**config.mk**
```make
export PLATFORM = ihp-sg13g2
export DESIGN_NAME = stream_filter_ctrl
export DESIGN_NICKNAME = d
export VERILOG_FILES = /design/src/rtl/stream_filter_ctrl.sv
export SDC_FILE = /design/constraint.sdc
export NUM_CORES = 1
export LEC_CHECK = 0
export BUFFER_PORTS_ARGS = -buffer_cell sg13g2_buf_2
export CORE_MARGIN = 20
export CORE_UTILIZATION = 37
export DETAILED_ROUTE_END_ITERATION = 10
export HOLD_SLACK_MARGIN = 0.1
export SLEW_MARGIN = 10
export SYNTH_ARGS = -nofsm -noshare
export SYNTH_HDL_FRONTEND = slang
export SYNTH_SLANG_ARGS = --single-unit
export TNS_END_PERCENT = 30
```
**constraint.sdc**
```tcl
create_clock -name clk -period 2.4 [get_ports clk]
set_input_delay 0 -clock clk [delete_from_list [all_inputs] [get_ports clk]]
set_output_delay 0 -clock clk [all_outputs]
set_load 0.03 [all_outputs]
```
**src/rtl/stream_filter_ctrl.sv**
```systemverilog
// stream_filter_ctrl: frame-sequencing controller in front of stream_video_filter.
// Locks onto start-of-frame, forwards only frames that begin with a SOF, bounds every
// line to MAX_IMG_RES pixels (forcing tlast and dropping the tail), measures frame
// geometry and flags short/long lines to software.
//
// Ports:
//   clk, reset                  clock, asynchronous active-high reset
//   cfg_enable                  1 = forward frames (sampled on each accepted SOF)
//   s_axis_video_*              upstream AXI4-Stream video (tuser = SOF, tlast = EOL)
//   m_axis_video_*              downstream to the filter, one register slice
//   frame_width, frame_height   geometry of the last completed frame
//   frame_done                  one-cycle pulse when geometry updates
//   err_early_eol, err_late_eol sticky line-structure errors, cleared by err_clr
//   busy                        high while inside a frame (ACTIVE or TRUNC)
module stream_filter_ctrl #(
  parameter int unsigned MAX_IMG_RES = 1920,
  parameter int unsigned CNT_W       = 12
) (
  input  logic             clk,
  input  logic             reset,
  input  logic             cfg_enable,
  input  logic [23:0]      s_axis_video_tdata,
  input  logic             s_axis_video_tvalid,
  output logic             s_axis_video_tready,
  input  logic             s_axis_video_tuser,
  input  logic             s_axis_video_tlast,
  output logic [23:0]      m_axis_video_tdata,
  output logic             m_axis_video_tvalid,
  input  logic             m_axis_video_tready,
  output logic             m_axis_video_tuser,
  output logic             m_axis_video_tlast,
  output logic [CNT_W-1:0] frame_width,
  output logic [CNT_W-1:0] frame_height,
  output logic             frame_done,
  output logic             err_early_eol,
  output logic             err_late_eol,
  input  logic             err_clr,
  output logic             busy
);

  localparam logic [CNT_W-1:0] MaxRes = CNT_W'(MAX_IMG_RES);

  typedef enum logic [1:0] {StIdle, StSync, StActive, StTrunc} state_t;

  state_t           state_q, state_d;
  logic [CNT_W-1:0] col_q, col_d;
  logic [CNT_W-1:0] row_q, row_d;
  logic [CNT_W-1:0] width_q, width_d;

  logic             accept;
  logic             do_beat;
  logic [CNT_W-1:0] base_col;
  logic [CNT_W-1:0] base_row;
  logic [CNT_W-1:0] next_col;
  logic             fwd;
  logic             last_out;
  logic             set_early;
  logic             set_late;
  logic             done_d;

  // The slice can take a beat whenever it is empty or draining; held low in reset.
  assign s_axis_video_tready = !reset && (!m_axis_video_tvalid || m_axis_video_tready);
  assign accept = s_axis_video_tvalid && s_axis_video_tready;

  always_comb begin
    state_d   = state_q;
    col_d     = col_q;
    row_d     = row_q;
    width_d   = width_q;
    do_beat   = 1'b0;
    base_col  = col_q;
    base_row  = row_q;
    next_col  = '0;
    fwd       = 1'b0;
    last_out  = 1'b0;
    set_early = 1'b0;
    set_late  = 1'b0;
    done_d    = 1'b0;

    if (state_q == StIdle && cfg_enable) begin
      state_d = StSync;
    end

    if (accept) begin
      unique case (state_q)
        StIdle: begin
        end
        StSync: begin
          if (s_axis_video_tuser) begin
            if (cfg_enable) begin
              do_beat  = 1'b1;
              base_col = '0;
              base_row = '0;
            end else begin
              state_d = StIdle;
            end
          end
        end
        StActive, StTrunc: begin
          if (s_axis_video_tuser) begin
            // SOF closes the previous frame, even if it arrives mid-line.
            done_d = 1'b1;
            if (col_q != '0) set_early = 1'b1;
            if (cfg_enable) begin
              do_beat  = 1'b1;
              base_col = '0;
              base_row = '0;
            end else begin
              state_d = StIdle;
            end
          end else if (state_q == StTrunc) begin
            if (s_axis_video_tlast) begin
              state_d = StActive;
              col_d   = '0;
            end
          end else begin
            do_beat = 1'b1;
          end
        end
      endcase
    end

    if (do_beat) begin
      fwd      = 1'b1;
      next_col = base_col + 1'b1;
      if (s_axis_video_tlast) begin
        last_out = 1'b1;
        if (base_row == '0) begin
          width_d = next_col;
        end else if (next_col < width_q) begin
          set_early = 1'b1;
        end
        row_d   = base_row + 1'b1;
        col_d   = '0;
        state_d = StActive;
      end else if (next_col == MaxRes || (base_row != '0 && next_col == width_q)) begin
        // Cut the line here; the rest up to the real tlast is dropped in TRUNC.
        last_out = 1'b1;
        set_late = 1'b1;
        if (base_row == '0) width_d = next_col;
        row_d   = base_row + 1'b1;
        col_d   = '0;
        state_d = StTrunc;
      end else begin
        col_d   = next_col;
        row_d   = base_row;
        state_d = StActive;
      end
    end
  end

  always_ff @(posedge clk or posedge reset) begin
    if (reset) begin
      state_q             <= StIdle;
      col_q               <= '0;
      row_q               <= '0;
      width_q             <= '0;
      m_axis_video_tdata  <= '0;
      m_axis_video_tvalid <= 1'b0;
      m_axis_video_tuser  <= 1'b0;
      m_axis_video_tlast  <= 1'b0;
      frame_width         <= '0;
      frame_height        <= '0;
      frame_done          <= 1'b0;
      err_early_eol       <= 1'b0;
      err_late_eol        <= 1'b0;
      busy                <= 1'b0;
    end else begin
      state_q <= state_d;
      col_q   <= col_d;
      row_q   <= row_d;
      width_q <= width_d;
      if (s_axis_video_tready) begin
        m_axis_video_tvalid <= fwd;
      end
      if (fwd) begin
        m_axis_video_tdata <= s_axis_video_tdata;
        m_axis_video_tuser <= s_axis_video_tuser;
        m_axis_video_tlast <= last_out;
      end
      if (done_d) begin
        frame_width  <= width_q;
        frame_height <= row_q;
      end
      frame_done    <= done_d;
      // Clear has priority over a set in the same cycle.
      err_early_eol <= err_clr ? 1'b0 : (err_early_eol | set_early);
      err_late_eol  <= err_clr ? 1'b0 : (err_late_eol | set_late);
      busy          <= (state_d == StActive) || (state_d == StTrunc);
    end
  end

endmodule

```
==> results of run 1 <==
[stage by stage]
| step | setup slack (ps) | instances |
|---|---|---|
| after detailed placement | 226 | 606 |
| after global routing | -8.40 | 675 |
| after floorplan | 527 | 503 |
| after global placement | 290 | 606 |
| final | 145 | 675 |
| after CTS | 50.9 | 662 |
[flip-flops by register name, summed over array words and instances, names as in the netlist]
signal / count
m_axis_video_tdata: 24
col_q: 12
frame_height: 12
frame_width: 12
row_q: 12
width_q: 12
busy: 1
err_early_eol: 1
err_late_eol: 1
frame_done: 1
m_axis_video_tlast: 1
m_axis_video_tuser: 1
m_axis_video_tvalid: 1
state_q: 1
[cell type report]
class                      count  area [sq um]
fill                        1309         12200
clock buffer                  17           749
inverter                      30           165
timing repair buffer         186          1860
multi-input combinational    346          3840
clock inverter                 4          21.8
sequential                    92          4510
[what timing repair did]
item / CTS / global route
resized for setup: 0 / 11
endpoints found under the hold margin: 34 / 0
hold buffers: 35 / 0
endpoints found under the setup margin: 0 / 1
setup buffers: 0 / 13
[routing by layer]
layer   up-vias  GRT usage  routed length, um  part of all wire
Metal1     2195          -                  -                 -
Metal2     2024      0.177              10200              0.54
Metal3      130     0.0971               7700              0.41
Metal4        0    0.00186                919             0.049
Metal5        -          0                  0                 0
[critical path, stage by stage, from the launching register on]
cell and delay, ps:
dfrbpq_1 250, and4_2 230, buf_2 140, nand3_1 160, a21oi_1 120, o21ai_1 100
a221oi_1 190, nand3_1 130, buf_2 130, o21ai_1 50, nand3b_1 150, a21oi_1 100
dlygate4sd3_1 380
[cell families after synthesis]
| family | count (synthesis) |
|---|---|
| mux | 51 |
| simple gates | 162 |
| flops | 92 |
| compound gates | 124 |
| xor+xnor | 9 |
| buf+inv | 65 |
[cell usage in the layout (no fill, tap or decap), types with 2 or more instances in the layout]
cell type and n:
buf_2 97, dfrbpq_1 92, o21ai_1 60, buf_1 52
mux2_1 51, nand2_1 43, dlygate4sd3_1 35, inv_1 33
a21oi_1 31, nor2_1 25, nand3_1 18, buf_16 16
a21o_1 14, nand4_1 10, a221oi_1 10, nand2b_1 9
or3_1 9, nor3_1 7, and2_1 7, nor4_1 7
a22oi_1 6, nor2b_1 5, xnor2_1 5, xor2_1 4
nor4_2 3, or2_1 3, and3_1 3, nand3b_1 3
nand2b_2 2, or4_1 2, and4_1 2, a21oi_2 2
and3_2 2, buf_4 2
[power by group]
part	switching, mW	internal [mW]	total (mW)
logic	0.687	0.496	1.18
clock network	0.452	1.00	1.45
registers	0.150	2.52	2.67
[worst max path at each step]
| stage | to | slack [ps] |
|---|---|---|
| floorplan | width_q[8] | 530 |
| global route | err_late_eol | -8 |
| global placement | width_q[3] | 290 |
| detailed placement | width_q[6] | 230 |
| CTS | err_late_eol | 50 |
| finish | err_late_eol | 150 |
==> results.sh, run 1 <==
export IMPL_crit_type="flop to flop"
export IMPL_period_share=0.939
export IMPL_gr_usage_all_layers=0.0667
export IMPL_ys_flop_type="dfrbpq_1"
export IMPL_overflow=0
export IMPL_period_needed_ps=2250
export IMPL_drive_gt1_frac=0.191
export IMPL_viasPerCell=6.44
export IMPL_hold_viol=0
export IMPL_dpl_hpwl_um=14000
export IMPL_worstMarginPinSlew_ps=332
export IMPL_min_path_cells=3
export IMPL_gp_congestion=0.575
export IMPL_routed_wl_um=18800
export IMPL_syn_instance_count=503
export IMPL_synthTopCellsByCount="dfrbpq_1, o21ai_1, mux2_1"
export IMPL_fp_dieW_um=195
export IMPL_cts_sinks=92
export IMPL_cp_required_ps=2580
export IMPL_startpoint="col_q[1]"
export IMPL_synth_compound_area_frac=0.141
export IMPL_postLayoutCoreUtil=0.478
export IMPL_clkLatencyLatePin_ps=290
export IMPL_power_leakage_nw=843
export IMPL_postPlaceCellArea_sq_um=9670
export IMPL_ys_seq_elements=92
export IMPL_max_slew_margin=0.868
export IMPL_cts_tree="built"
export IMPL_postSynthAreaPerCell_sq_um=17.6
export IMPL_grt_max_degree=17
export IMPL_r2r_cells=12
export IMPL_area_growth_pct=26.0
export IMPL_core_area_sq_um=23300
export IMPL_hold_path_class="input pin to flop"
export IMPL_synthSimpleGateAreaFrac=0.172
export IMPL_violations="max-fanout violations"
export IMPL_clock_fmax_ghz=0.444
export IMPL_drt_iter0_markers=228
export IMPL_status="finished with violations"
export IMPL_r2r_slack_ps=150
export IMPL_synth_mux_area_frac=0.105
export IMPL_hold_ws_ps=208
export IMPL_start_util=0.379
export IMPL_power_total_mw=5.31
export IMPL_r2r_end="err_late_eol"
export IMPL_rows=40
export IMPL_fin_worst_skew_ps=3.59
export IMPL_drv_fanout=1
export IMPL_grt_pass1_wl_um=29600
export IMPL_yosysWarnings=1
export IMPL_peakVddDrop_v=0.00520
export IMPL_synth_most_common_cell="dfrbpq_1"
export IMPL_antenna_found_initial=0
export IMPL_hold_path_end="err_early_eol"
export IMPL_powerDensity_nw_per_um2=476
export IMPL_cap_violations=0
export IMPL_cts_root_buf="buf_8"
export IMPL_pin_count=88
export IMPL_netlist_area_sq_um=8840
export IMPL_dieArea_sq_um=37900
export IMPL_path_max_fanout=8
export IMPL_yosysTopAreaCellShare=0.510
export IMPL_cts_max_path_buffers=2
export IMPL_hp_start="err_clr"
export IMPL_taps=0
export IMPL_cp_start_kind="flop"
export IMPL_cts_buffers=17
export IMPL_synthTopCellsByArea="dfrbpq_1, mux2_1, o21ai_1, nand2_1, a21oi_1"
export IMPL_diodes=0
export IMPL_fin_setup_tns_ps=0
export IMPL_cp_data_arrival_time_ps=2430
export IMPL_syn_nets=535
export IMPL_detail_route_antenna_nets=0
export IMPL_route_detailed_wl_per_inst_um=27.9
export IMPL_nNetsFinal=705
export IMPL_end_kind="flop"
export IMPL_portBuffers=87
export IMPL_synthXorXnorAreaFrac=0.0148
export IMPL_drt_pass1_iter_count=4
export IMPL_first_global_vias=4360
export IMPL_drc=0
export IMPL_synth_comb_area_leader="simple AND/OR/NAND/NOR gates"
export IMPL_vias=4349
export IMPL_synth_cell_types=35
export IMPL_clk_pin_slew_ps=30
export IMPL_htree_levels=4
export IMPL_setup_viol=0
export IMPL_r2r_start="col_q[1]"
export IMPL_yosys_area_top_type="dfrbpq_1"
export IMPL_fin_area_sq_um=11100
export IMPL_slew_violations=0
export IMPL_ys_seq_area_frac=0.510
export IMPL_die_y_um=195
Power figures use the tool's default switching activity.
==> inputs of run 2 (changes only) <==
CORE_ASPECT_RATIO = 1.25   (was not set)
==> run 2 against run 1 <==
Effect of this change:
- the flow still finishes with violations (max-fanout violations)
- via count is 0.76% higher
- sequential share of layout area is 0.49 points higher
- combinational power is essentially flat
- core utilization fell by 0.85 points
- worst setup slack lost 22 ps
- largest power group unchanged
==> results.sh, run 2 (same netlist as run 1, synthesis figures left out) <==
export IMPL_diodes=0
export IMPL_fin_area_sq_um=11000
export IMPL_die_y_um=213
export IMPL_post_cts_resized=0
export IMPL_dp_cells=610
export IMPL_cts_buffers=17
export IMPL_gp_congestion=0.484
export IMPL_slew_violations=0
export IMPL_peakVddDrop_v=0.0129
export IMPL_final_cell_mix="dfrbpq_1, buf_2, o21ai_1, mux2_1, buf_1"
export IMPL_clkLatencyLatePin_ps=300
export IMPL_gr_usage_all_layers=0.0680
export IMPL_max_slew_margin=0.866
export IMPL_cts_sinks=92
export IMPL_htree_levels=4
export IMPL_postPlaceCellArea_sq_um=9690
export IMPL_cp_start_kind="flop"
export IMPL_r2r_start="col_q[2]"
export IMPL_metal3WireLength_um=7720
export IMPL_dpl_hpwl_um=14200
export IMPL_p_sw_frac=0.247
export IMPL_r2r_slack_ps=120
export IMPL_vias=4382
export IMPL_area_growth_pct=24.5
export IMPL_use_metal3=0.0951
export IMPL_fin_setup_tns_ps=0
export IMPL_wirelength_metal2_um=10300
export IMPL_top_register="m_axis_video_tdata"
export IMPL_grt_pass1_wl_um=29300
export IMPL_first_global_vias=4185
export IMPL_grt_busiest_layer="Metal2"
export IMPL_fin_worst_skew_ps=6.24
export IMPL_power_total_mw=5.32
export IMPL_setup_viol=0
export IMPL_grtUsagemetal4=0.00617
export IMPL_route_detailed_wl_per_inst_um=28.8
export IMPL_end_kind="flop"
export IMPL_r2r_cells=12
export IMPL_powerDensity_nw_per_um2=483
export IMPL_p_clk_frac=0.275
export IMPL_core_area_sq_um=23400
export IMPL_drt_pass1_iter_count=4
export IMPL_cp_required_ps=2570
export IMPL_rows=45
export IMPL_drt_iter0_markers=241
export IMPL_pin_count=88
export IMPL_r2r_end="width_q[4]"
export IMPL_routed_wl_um=19100
export IMPL_path_max_fanout=8
export IMPL_clk_pin_slew_ps=30
export IMPL_cts_max_path_buffers=2
export IMPL_startpoint="col_q[2]"
export IMPL_metal4RoutedLength_um=1070
export IMPL_drive_gt1_frac=0.178
export IMPL_cap_violations=0
export IMPL_hold_path_class="input pin to flop"
export IMPL_power_frac_comb=0.222
export IMPL_violations="max-fanout violations"
export IMPL_worstMarginPinSlew_ps=335
export IMPL_portBuffers=87
export IMPL_clock_fmax_ghz=0.439
export IMPL_detail_route_antenna_nets=0
export IMPL_min_path_cells=6
export IMPL_viasPerCell=6.60
export IMPL_largest_reg_flops=24
export IMPL_dieArea_sq_um=37900
export IMPL_cp_data_arrival_time_ps=2450
export IMPL_cts_root_buf="buf_8"
export IMPL_antenna_found_initial=0
export IMPL_p_seq_frac=0.502
export IMPL_fp_dieW_um=178
export IMPL_period_needed_ps=2280
export IMPL_rsz0062_at_grt="no"
export IMPL_hold_path_end="state_q[0]"
export IMPL_cts_tree="built"
export IMPL_overflow=0
export IMPL_grt_max_degree=17
export IMPL_status="finished with violations"
export IMPL_nNetsFinal=694
export IMPL_drc=0
export IMPL_p_sw_mw=1.32
export IMPL_power_leakage_nw=856
export IMPL_hold_viol=0
export IMPL_start_util=0.377
export IMPL_hp_start="s_axis_video_tvalid"
export IMPL_use_metal2=0.181
export IMPL_crit_type="flop to flop"
export IMPL_finalNonFillerCells=664
export IMPL_intPower_mw=4.00
export IMPL_hold_ws_ps=163
export IMPL_drv_fanout=1
export IMPL_period_share=0.949
export IMPL_taps=0
==> run 2: metrics by stage <==
step / setup slack [ps] / util
after floorplan: 527 / -
after global placement: 255 / 0.414
after detailed placement: 180 / 0.414
after CTS: 153 / 0.470
after global routing: 10.4 / 0.470
final: 123 / 0.470
==> run 2: how the worst max path moves through the flow <==
stage | end | slack, ps
floorplan | width_q[8] | 530
global placement | width_q[3] | 250
detailed placement | width_q[3] | 180
CTS | width_q[4] | 150
global route | width_q[4] | 10
finish | width_q[4] | 120
==> run 2: routing by layer <==
layer / part of all wire / vias to the layer above
Metal1: - / 2174
Metal2: 0.54 / 2042
Metal3: 0.40 / 163
Metal4: 0.056 / 3
Metal5: 0.00078 / -
==> run 2: worst max-delay path, cell delays in order, from the launching register on <==
cell      delay [ps]
dfrbpq_1         200
buf_1            140
and4_1           260
buf_2            150
nand4_1          140
a21oi_1          110
o21ai_1          100
a221oi_1         200
and3_2           200
o21ai_1          110
nand2b_2         210
buf_2            180
mux2_1           150
==> run 2: layout make-up <==
class	instances	area (sq um)
Multi-Input combinational cell	346	3820
Clock inverter	4	21.8
Timing Repair Buffer	175	1740
Fill cell	1343	12400
Inverter	30	165
Clock buffer	17	749
Sequential cell	92	4510
==> run 2: timing repair <==
item / 4_1_cts / 5_1_grt
setup buffers: 0 / 0
hold endpoints to repair: 35 / 0
hold buffers: 33 / 0
==> run 2: power by group through the flow <==
stage	sequential [mW]	clock, mW	combinational (mW)
detailed placement	2.68	0	1.13
floorplan	2.87	0	0.544
global placement	2.67	0	1.13
finish	2.67	1.46	1.18
CTS	2.67	1.48	1.18
global route	2.70	1.54	1.28
==> inputs of run 3 (changes only) <==
GPL_TIMING_DRIVEN = 0   (was not set)
PLACE_DENSITY = 0.66   (was not set)
==> run 3 against run 2 <==
Effect of this change:
- the flow still finishes with violations (max-fanout violations)
- wire length grew 12%
- worst hold slack better by 16 ps
- sequential power is essentially flat
- power increased by 1.2%
- clock power about the same
- maximum frequency down 1.2%
- cell count is 7.5% higher
- combinational power is 7% higher
- sequential share of layout area fell by 2.0 points
- critical path depth is 6 higher
- critical path type unchanged
- critical endpoint is now width_q[11]
==> results.sh, run 3 (same netlist as run 1, synthesis figures left out) <==
export IMPL_violations="max-fanout violations"
export IMPL_core_area_sq_um=23400
export IMPL_grtUsagemetal4=0.00831
export IMPL_start_util=0.377
export IMPL_overflow=0
export IMPL_taps=0
export IMPL_drv_fanout=1
export IMPL_hold_viol=0
export IMPL_power_leakage_nw=832
export IMPL_grt_max_degree=17
export IMPL_min_path_cells=6
export IMPL_period_share=0.960
export IMPL_end_kind="flop"
export IMPL_routed_wl_um=21400
export IMPL_clk_pin_slew_ps=30
export IMPL_cts_max_path_buffers=2
export IMPL_drt_pass1_iter_count=5
export IMPL_regArea_sq_um=4510
export IMPL_crit_type="flop to flop"
export IMPL_peakVddDrop_v=0.00730
export IMPL_portBuffers=87
export IMPL_dieArea_sq_um=37900
export IMPL_final_cell_mix="buf_2, dfrbpq_1, buf_1, o21ai_1, mux2_1"
export IMPL_path_max_fanout=8
export IMPL_slew_violations=0
export IMPL_detail_route_antenna_nets=0
export IMPL_hp_start="s_axis_video_tvalid"
export IMPL_max_slew_margin=0.879
export IMPL_cts_sinks=92
export IMPL_drt_iter0_markers=304
export IMPL_htree_levels=4
export IMPL_die_y_um=213
export IMPL_fillers=1299
export IMPL_cts_buffers=17
export IMPL_vias=4684
export IMPL_top_register="m_axis_video_tdata"
export IMPL_drive_gt1_frac=0.203
export IMPL_cts_tree="built"
export IMPL_clock_fmax_ghz=0.434
export IMPL_multi_input_area_sq_um=3840
export IMPL_area_growth_pct=30.8
export IMPL_cts_root_buf="buf_8"
export IMPL_r2r_slack_ps=100
export IMPL_fp_dieW_um=178
export IMPL_use_metal3=0.0989
export IMPL_cp_data_arrival_time_ps=2480
export IMPL_r2r_end="width_q[11]"
export IMPL_clkLatencyLatePin_ps=300
export IMPL_status="finished with violations"
export IMPL_cap_violations=0
export IMPL_powerDensity_nw_per_um2=465
export IMPL_layout_commonest_cell="buf_2"
export IMPL_pin_count=88
export IMPL_nNetsFinal=744
export IMPL_fin_worst_skew_ps=10.2
export IMPL_r2r_start="col_q[2]"
export IMPL_diodes=0
export IMPL_use_metal2=0.209
export IMPL_hold_ws_ps=179
export IMPL_drc=0
export IMPL_gr_usage_all_layers=0.0757
export IMPL_period_needed_ps=2300
export IMPL_setup_viol=0
export IMPL_dpl_hpwl_um=15500
export IMPL_gp_congestion=0.464
export IMPL_antenna_found_initial=0
export IMPL_grt_busiest_layer="Metal2"
export IMPL_worstMarginPinSlew_ps=303
export IMPL_first_global_vias=4500
export IMPL_rows=45
export IMPL_hold_path_end="state_q[0]"
export IMPL_r2r_cells=18
export IMPL_hold_path_class="input pin to flop"
export IMPL_cp_required_ps=2580
export IMPL_cp_start_kind="flop"
export IMPL_grt_pass1_wl_um=31900
export IMPL_viasPerCell=6.56
export IMPL_route_detailed_wl_per_inst_um=29.9
export IMPL_largest_reg_flops=24
export IMPL_fin_setup_tns_ps=0
run 3: cell types whose count changed in the layout (fill, tap and decap cells not counted):
cell and change:
nand2_1 -1, buf_1 +25, buf_2 +13, buf_4 +4, nor3_1 -1, buf_8 +8, nand2_2 +1, nor3_2 +1
run 3: power by group:
part           internal [mW]  switching [mW]  total (mW)
sequential              2.52           0.137        2.65
clock                   1.00           0.463        1.47
combinational          0.531           0.729        1.26
run 3: critical path, cell delays in order, from the launching register on:
cell      delay (ps)
dfrbpq_1         190
buf_8             80
buf_8             70
nand4_1          100
buf_2            110
buf_8             90
nor3_2           110
xor2_1           180
buf_2            130
a21o_2           110
and4_1           170
and3_2           160
o21ai_1           80
buf_4             90
buf_8             80
nand2b_2         120
buf_8             90
buf_8             90
mux2_1           130
run 3: area by class of cell:
type | count | share of cell area
flip-flops and latches | 92 | 0.390
multi-input cells | 346 | 0.332
repair buffers | 190 | 0.168
clock buffers | 17 | 0.0648
plain buffers | 35 | 0.0298
inverters | 30 | 0.0143
clock inverters | 4 | 0.00188
run 3: worst max-delay path by stage:
stage | from | end | slack [ps] | cells after the start
3_5_place_dp | col_q[2] | width_q[11] | -520 | 17
6_report | col_q[2] | width_q[11] | 100 | 18
5_1_grt | col_q[2] | width_q[11] | -30 | 18
2_1_floorplan | m_axis_video_tvalid | width_q[8] | 530 | 12
4_1_cts | col_q[2] | width_q[7] | 10 | 17
3_3_place_gp | reset | frame_height[8] | -20 | 2
run 3: routing by layer:
| metal | vias up | routed length, um |
|---|---|---|
| Metal5 | - | 0 |
| Metal4 | 0 | 1590 |
| Metal3 | 207 | 8260 |
| Metal2 | 2200 | 11500 |
| Metal1 | 2277 | - |
run 3: per-stage QoR:
stage / cells / worst slack [ps] / instance area [sq um] / utilization / total power, mW
after global routing: 714 / -33.3 / 11600 / 0.493 / 5.58
after detailed placement: 631 / -523 / 9930 / 0.424 / 3.83
after global placement: 590 / -22.9 / 9630 / 0.411 / 3.80
after floorplan: 503 / 527 / 8840 / - / 3.42
after CTS: 712 / 11.7 / 11500 / 0.490 / 5.36
final: 714 / 95.3 / 11600 / 0.493 / 5.38
run 3: repair_timing:
item,4_1_cts,5_1_grt
hold buffers,33,0
hold endpoints to repair,32,0
gates resized for setup,10,17
setup buffers,27,10
endpoints found under the setup margin,30,28
cloned,0,0
pin swaps,12,10
